### src/rtl/riscv_pkg.sv
// Shared RISC-V fetch definitions: response codes, fetch FSM encoding and
// the default instruction-memory constants.
package riscv_pkg;

    localparam logic [63:0] IMEM_BASE_ADDR_DEFAULT = 64'h0000_0000_0040_0000;
    localparam logic [31:0] NOP_INSTR              = 32'h0000_0013;

    typedef enum logic [1:0] {
        RSP_OK           = 2'b00,
        RSP_MISALIGNED   = 2'b01,
        RSP_OUT_OF_RANGE = 2'b10
    } rsp_err_e;

    typedef enum logic {
        ST_IDLE = 1'b0,
        ST_RESP = 1'b1
    } fetch_state_e;

endpackage

### src/rtl/instr_mem_array.sv
// Instruction word storage: one synchronous write port, one asynchronous
// read port, every word filled with the NOP instruction on reset.
module instr_mem_array
    import riscv_pkg::*;
#(
    parameter int          DEPTH_WORDS = 63,
    parameter logic [31:0] NOP_WORD    = NOP_INSTR
) (
    input  logic        clock,
    input  logic        reset,
    input  logic        wr_en,
    input  logic [5:0]  wr_index,
    input  logic [31:0] wr_data,
    input  logic [5:0]  rd_index,
    output logic [31:0] rd_data
);

    localparam logic [6:0] DEPTH_L = 7'(DEPTH_WORDS);

    logic [31:0] mem_q [DEPTH_WORDS];
    logic [31:0] mem_d [DEPTH_WORDS];

    // Writes beyond the populated depth are dropped rather than aliased.
    always_comb begin
        mem_d = mem_q;
        if (wr_en && ({1'b0, wr_index} < DEPTH_L)) begin
            mem_d[wr_index] = wr_data;
        end
    end

    always_ff @(posedge clock or negedge reset) begin
        if (!reset) begin
            for (int i = 0; i < DEPTH_WORDS; i++) begin
                mem_q[i] <= NOP_WORD;
            end
        end else begin
            mem_q <= mem_d;
        end
    end

    assign rd_data = ({1'b0, rd_index} < DEPTH_L) ? mem_q[rd_index] : NOP_WORD;

endmodule

### src/rtl/instruction_memory_responder.sv
// Instruction fetch responder: valid/ready request and response channels with
// one-cycle latency, address checking and a saturating fetch counter.
module instruction_memory_responder
    import riscv_pkg::*;
#(
    parameter logic [63:0] BASE_ADDR   = IMEM_BASE_ADDR_DEFAULT,
    parameter int          DEPTH_WORDS = 63,
    parameter logic [31:0] NOP_WORD    = NOP_INSTR
) (
    input  logic        clock,
    input  logic        reset,
    input  logic        req_valid,
    output logic        req_ready,
    input  logic [63:0] req_pc,
    output logic        rsp_valid,
    input  logic        rsp_ready,
    output logic [31:0] rsp_instruction,
    output logic [63:0] rsp_pc,
    output logic [1:0]  rsp_error,
    input  logic        ld_en,
    input  logic [5:0]  ld_index,
    input  logic [31:0] ld_data,
    output logic [15:0] fetch_count
);

    localparam logic [63:0] LIMIT_BYTES = 64'(DEPTH_WORDS * 4);

    fetch_state_e state_q, state_d;
    logic [31:0]  rsp_instruction_q, rsp_instruction_d;
    logic [63:0]  rsp_pc_q, rsp_pc_d;
    rsp_err_e     rsp_error_q, rsp_error_d;
    logic [15:0]  fetch_count_q, fetch_count_d;

    logic [63:0]  offset;
    logic [31:0]  rd_data;
    logic         handshake;
    logic         misaligned;
    logic         out_of_range;

    // A PC below the base wraps to a huge offset and so lands out of range.
    assign offset       = req_pc - BASE_ADDR;
    assign misaligned   = (req_pc[1:0] != 2'b00);
    assign out_of_range = (offset >= LIMIT_BYTES);

    assign rsp_valid = (state_q == ST_RESP);
    assign req_ready = !rsp_valid || rsp_ready;
    assign handshake = req_valid && req_ready;

    instr_mem_array #(
        .DEPTH_WORDS (DEPTH_WORDS),
        .NOP_WORD    (NOP_WORD)
    ) u_mem (
        .clock    (clock),
        .reset    (reset),
        .wr_en    (ld_en),
        .wr_index (ld_index),
        .wr_data  (ld_data),
        .rd_index (offset[7:2]),
        .rd_data  (rd_data)
    );

    // The read samples the array before this edge's load, giving old data on a collision.
    always_comb begin
        state_d           = state_q;
        rsp_instruction_d = rsp_instruction_q;
        rsp_pc_d          = rsp_pc_q;
        rsp_error_d       = rsp_error_q;
        fetch_count_d     = fetch_count_q;
        if (handshake) begin
            state_d       = ST_RESP;
            rsp_pc_d      = req_pc;
            fetch_count_d = (fetch_count_q == 16'hFFFF) ? fetch_count_q : fetch_count_q + 16'd1;
            if (misaligned) begin
                rsp_error_d       = RSP_MISALIGNED;
                rsp_instruction_d = NOP_WORD;
            end else if (out_of_range) begin
                rsp_error_d       = RSP_OUT_OF_RANGE;
                rsp_instruction_d = NOP_WORD;
            end else begin
                rsp_error_d       = RSP_OK;
                rsp_instruction_d = rd_data;
            end
        end else if (rsp_ready) begin
            state_d = ST_IDLE;
        end
    end

    always_ff @(posedge clock or negedge reset) begin
        if (!reset) begin
            state_q           <= ST_IDLE;
            rsp_instruction_q <= NOP_WORD;
            rsp_pc_q          <= 64'd0;
            rsp_error_q       <= RSP_OK;
            fetch_count_q     <= 16'd0;
        end else begin
            state_q           <= state_d;
            rsp_instruction_q <= rsp_instruction_d;
            rsp_pc_q          <= rsp_pc_d;
            rsp_error_q       <= rsp_error_d;
            fetch_count_q     <= fetch_count_d;
        end
    end

    assign rsp_instruction = rsp_instruction_q;
    assign rsp_pc          = rsp_pc_q;
    assign rsp_error       = rsp_error_q;
    assign fetch_count     = fetch_count_q;

endmodule

### config.mk
export PLATFORM = asap7
export DESIGN_NAME = instruction_memory_responder
export DESIGN_NICKNAME = d
export VERILOG_FILES = /design/src/rtl/riscv_pkg.sv /design/src/rtl/instr_mem_array.sv /design/src/rtl/instruction_memory_responder.sv
export SDC_FILE = /design/constraint.sdc
export NUM_CORES = 2
export LEC_CHECK = 0
export BUFFER_PORTS_ARGS = -buffer_cell BUFx3_ASAP7_75t_R
export CORE_ASPECT_RATIO = 0.6
export CORE_MARGIN = 1.5
export CORE_UTILIZATION = 55
export CORNER = BC
export DETAILED_ROUTE_END_ITERATION = 8
export PLACE_DENSITY = 0.74
export SYNTH_ARGS = -nofsm -noshare
export SYNTH_HDL_FRONTEND = slang
export SYNTH_SLANG_ARGS = --single-unit
### constraint.sdc
# times in ps, capacitances in fF
create_clock -name clock -period 415 [get_ports clock]
set_clock_uncertainty 10 [all_clocks]
set_input_delay 83 -clock clock [delete_from_list [all_inputs] [get_ports clock]]
set_output_delay 83 -clock clock [all_outputs]
set_load 2 [all_outputs]
After elaboration in Yosys (flattened, before gate mapping)
Cells that the tools add are included.
{"block": "totals", "regBits": 2131, "inputBits": 107, "out_inout_bits": 116, "elab_cells": 101}
{"block": "classes", "addsub": 2, "magnitude_cmp": 6, "n_eq_ne": 1, "muxes": 13, "bitwise_logic": 3, "reduce_logical": 8}
{"op": "$bwmux W2016", "count": 1}
{"op": "$bmux W32 S6", "count": 1}
{"op": "$demux W32 S6", "count": 1}
{"op": "$mux W32", "count": 6}
{"op": "$ge A64 B8 Y1 const B", "count": 1}
{"op": "$sub A64 B23 Y64 const B", "count": 1}
{"op": "$add A16 B1 Y16 const B", "count": 1}
{"op": "$eq A16 B16 Y1 const B", "count": 1}
{"op": "$ge A7 B7 Y1 const B", "count": 2}
{"op": "$not A6 Y7", "count": 2}
{"op": "$lt A6 B6 Y1 const B", "count": 2}
{"op": "$lt A7 B1 Y1 const B", "count": 1}
{"op": "$mux W2", "count": 2}
{"op": "$reduce_bool A2 Y1", "count": 2}
{"op": "$logic_and A1 B1 Y1", "count": 3}
{"op": "$mux W1", "count": 2}
{"op": "$reduce_and A2 Y1", "count": 1}
{"op": "$logic_not A1 Y1", "count": 1}
{"op": "$logic_or A1 B1 Y1", "count": 1}
{"op": "$not A1 Y1", "count": 1}

Logic depth before layout (Yosys ltp)
{"block": "logic_depth", "depth_word": 8, "depth_mapped": 13, "depth_no_buf": 8}

By module
Synthesis repeated with hierarchy kept, for this count alone.
{"block": "unflattened", "hier_cells": 11141, "area_unflattened_um2": 1599.441}
{"mod": "instr_mem_array", "instances": 1, "cells_each": 10561, "area_each_um2": 1515.124, "seq_area_each_um2": 764.225}
{"mod": "instruction_memory_responder", "instances": 1, "cells_each": 580, "area_each_um2": 84.316, "seq_area_each_um2": 43.594}

Least setup slack after synthesis
Ideal clock, no wire load.
{"block": "synth_timing", "kind": "input to register", "start": "input port req_pc[29]", "end": "register rsp_instruction_q[23] (netlist: rsp_instruction[23])", "setup_ps": 14.7, "t_arrival_ps": 352.1, "t_required_ps": 390.3, "path_slack_ps": 38.2, "stages": 10, "path_buffers": 2, "cell_sequence": "OR5x1 -> OR5x1 -> BUFx3 -> OR3x2 -> OR4x2 -> XOR2x2 -> AND5x1 -> AND4x2 -> BUFx6f -> AO22x2"}
{"block": "synth_between", "elab_chain_len": 4}
{"element": "start: declaration", "line_no": "instruction_memory_responder.sv:14", "rtl": "input logic [63:0] req_pc,"}
{"element": "$sub A64 B23 Y64", "line_no": "instruction_memory_responder.sv:41", "rtl": "assign offset = req_pc - BASE_ADDR;"}
{"element": "$ge A64 B8 Y1", "line_no": "instruction_memory_responder.sv:43", "rtl": "assign out_of_range = (offset >= LIMIT_BYTES);"}
{"element": "$mux W32", "line_no": "instruction_memory_responder.sv:76", "rtl": "end else if (out_of_range) begin"}
{"element": "$mux W32", "line_no": "instruction_memory_responder.sv:73", "rtl": "if (misaligned) begin"}
{"element": "end signal: assignment", "line_no": "instruction_memory_responder.sv:97", "rtl": "rsp_instruction_q <= rsp_instruction_d;"}
{"element": "end: declaration", "line_no": "instruction_memory_responder.sv:29", "rtl": "logic [31:0] rsp_instruction_q, rsp_instruction_d;"}
Every way passes these cells.
A chain may end at the register's enable or synchronous reset.

Final worst setup path
{"block": "layout_timing", "start": "input port req_pc[2]", "end": "register rsp_instruction_q[22] (netlist: rsp_instruction[22])"}
{"block": "layout_between", "elab_chain_len": 8, "word_cells_on_any_way": 10, "classes_between": "add/sub: 1; order compare: 2; mux: 6; bitwise: 1"}
{"element": "$sub A64 B23 Y64 *", "line_no": "instruction_memory_responder.sv:41"}
{"element": "parallel branches: the longest is 5 deep, another holds $ge A64 B8 Y1"}
{"element": "$mux W32 *", "line_no": "instruction_memory_responder.sv:76"}
{"element": "$mux W32 *", "line_no": "instruction_memory_responder.sv:73"}
Mark *: on every way between the ends. The select of a mux whose other input is x is not followed.

==> run summary <==
clock latency reported for the late side of the worst-skew pair -> 101 ps
Fmax achieved -> 2550 MHz
total standard cell area after synthesis -> 1600 µm²
top library cells by usage in the layout, fill and taps aside -> AO21x1 (2,717), DFFASRHQNx1 (2,131), TIEHIx1 (2,131)
clock buffers created by TritonCTS -> 97
Setup Crit Path Kind -> in2reg
Internal Dissipation -> 15,900 µW
first drt pass iteration count -> 7
data required time of the worst path -> 491 ps
Placement Rows -> 154
worst hold path class -> in2reg
remaining routing DRC violations -> 0
Period Utilization, post-route -> 0.945
power density of the placed cells -> 12,800 nW/µm²
DRT M2 WL -> 13,400 µm
M4 track utilization from global routing -> 0.102
CTS-repair resized insts -> 0
Detail Route M4 WL -> 10,600 µm
post-synthesis cell count -> 11,184
vias in the first global route -> 99,024
unrepaired setup endpoints after global routing -> no
initial core utilization -> 0.552
syn avg cell area -> 0.143 µm²
count of final setup violators -> 0
share of layout cells above drive strength 1 -> 0.186
root buffer cell -> BUFx16f
vertical die dimension -> 44.7 µm
remaining global-route overflow -> 0
Ant. Diodes -> 0
horizontal die dimension -> 72.6 µm
portion of total power attributed to the clock network -> 0.289
M3 Routed Length -> 18,700 µm
Final Hold Fails -> 0
Routed WL -> 44,100 µm
number of buffer cells added on primary ports -> 222
max-slew violation count -> 0
CTS tree -> built
synthesis-stage register bit count -> 2,131
detailed-route via count -> 115,448
CP Max Fanout -> 88
wire length of the first global-routing pass -> 63,500 µm
fill cell count -> 14,071
Worst Setup Start Kind -> primary input
filler-free cell count of the finished design -> 13,630
CTS HTree Levels -> 3
outcome -> finished clean
worst slack on hold paths -> 7.08 ps
cell total after placement -> 13,328
Post-synth ARST share -> 1.00
Fin Setup TNS -> 0 ps
post-CTS setup repair buffer count -> 0
commonest non-fill, non-tap cell in the layout -> AO21x1
Area contributors post-synth -> DFFASRHQNx1 (51%), AO21x1 (15%), NOR2x1 (11%)
switching power -> 6500 µW
switching part of the total power -> 0.291
worst relative slew slack -> 0.136
total die area -> 3250 µm²
average wire length per cell after detail routing -> 3.23 µm
Core Area -> 2890 µm²
# clock sinks -> 2,131
Arrival @ worst endpoint -> 468 ps
sequential share of power -> 0.464
fraction of M2 tracks used by global routing -> 0.382
final weighted congestion of routability-driven global placement -> 0.622
clock-pin slew on the worst setup and hold paths -> 28 ps
remaining antenna violation count after routing -> 0
top cell type's share of synthesized area -> 0.506
number of nets in the layout -> 13,191
Top Usage Layer GRT -> M2
distinct cell type count after synthesis -> 37
DPL Wire Length -> 29,200 µm
final worst path period need -> 392 ps
Worst Max-Slew Pin Slew -> 277 ps
crit path capture type -> register
post-synthesis sequential area ratio -> 0.506
logic gate share of total power -> 0.248
library cell occupying the most area in the post-synthesis netlist -> DFFASRHQNx1
routed via count divided by cell count -> 8.47
post-route core utilization -> 0.607
Tot GR Track Use -> 0.157
maximum number of pins on one net before global-route repair -> 123
MaxCap Viol Count -> 0
Synth Flop Type -> DFFASRHQNx1
largest voltage drop on the vdd net -> 7.26 mV
GR M3 Demand/Resource -> 0.274
IO Pins -> 223
number of DRC markers after the initial detailed-route iteration -> 3,675
Layout Area Growth over Synthesis -> 9.86%
static leakage power -> 0.880 µW
yosys warns -> 1
CTS max path bufs -> 3
## through the flow
step                      power (µW)  area, µm²  setup slack, ps
after floorplan                15000       1690             38.2
after global placement         15800       1690            -13.2
after detailed placement       15900       1690            -8.13
after CTS                      22300       1760             57.4
after global routing           22900       1760             49.6
final                          22400       1760             22.8
## logic make-up after synthesis
logic type                 share of synthesized area
and+or+nand+nor                                0.203
xor gates and xnor gates                     0.00141
buffers and inverters                         0.0668
other                                      0.0000274
adders and majority gates                   0.000164
DFF                                            0.506
AOI/OAI and AO/OA                              0.223
## worst paths after layout
check,cells after the start,slack (ps),end,from
max,8,23,rsp_instruction[22]$_DFFE_PN0P_,req_pc[2]
min,3,7,u_mem.mem_q[216]$_DFFE_PN0P_,ld_data[24]
max reg2reg,8,117,fetch_count[12]$_DFFE_PN0P_,fetch_count[1]$_DFFE_PN0P_
min reg2reg,1,30,fetch_count[15]$_DFFE_PN0P_,fetch_count[15]$_DFFE_PN0P_
max in group asynchronous,6,169,u_mem.mem_q[479]$_DFFE_PN0P_,reset
min in group asynchronous,4,27,u_mem.mem_q[1574]$_DFFE_PN0P_,reset
## power groups by stage
stage / registers [µW] / clock network (µW) / logic, µW
finish: 10400 / 6470 / 5540
global route: 10400 / 6660 / 5760
CTS: 10400 / 6460 / 5470
detailed placement: 10500 / 0 / 5410
global placement: 10500 / 0 / 5350
floorplan: 10400 / 0 / 4640
## layer usage
layer	share of wire	up-vias
M1	-	38718
M2	0.30	64023
M3	0.42	11867
M4	0.24	792
M5	0.030	48
M6	0.0025	0
M7	0	-
## worst max-delay path, cell delays in order
cell and delay, ps:
BUFx12 17, BUFx6f 47, OA211x2 64, OR3x1 21
OA211x2 31, OA211x2 24, AO21x1 23, AO22x2 22
## state kept, by name, indices dropped and copies added, names as in the netlist
| signal | flops |
|---|---|
| u_mem.mem_q | 2016 |
| rsp_pc | 64 |
| rsp_instruction | 32 |
| fetch_count | 16 |
| rsp_error | 2 |
| rsp_valid | 1 |
## cells in the mapped netlist, types with 3 or more instances
| cell | number |
|---|---|
| AND4x1 | 9 |
| NOR2x1 | 2027 |
| AO22x2 | 27 |
| OAI22x1 | 33 |
| OAI21x1 | 6 |
| XOR2x2 | 3 |
| AOI22x1 | 3 |
| BUFx2 | 1100 |
| OA21x2 | 33 |
| XNOR2x2 | 11 |
| OR4x2 | 5 |
| OR5x1 | 13 |
| AND3x1 | 193 |
| OA22x2 | 256 |
| AO21x1 | 2717 |
| OR2x2 | 8 |
| AOI21x1 | 65 |
| OR3x1 | 304 |
| NAND2x1 | 526 |
| OR4x1 | 11 |
| OA211x2 | 515 |
| AND2x2 | 587 |
| INVx1 | 576 |
| BUFx6f | 7 |
| AND5x1 | 5 |
| DFFASRHQNx1 | 2131 |
## what timing repair did
item / 4_1_cts / 5_1_grt
hold buffers: 121 / 0
hold endpoints to repair: 173 / 0
setup endpoints to repair: 0 / 0
## area by class of cell
cell class	instances	area (µm²)	share of cell area
flip-flops and latches	2131	808	0.460
clock buffers	135	49.6	0.0282
tie cells	2131	93.2	0.0531
multi-input cells	7366	684	0.390
well taps	464	13.5	0.00771
repair buffers	781	76.3	0.0434
clock inverters	46	5.29	0.00302
inverters	576	25.3	0.0144
No activity file was read; power rests on OpenSTA's default activity.
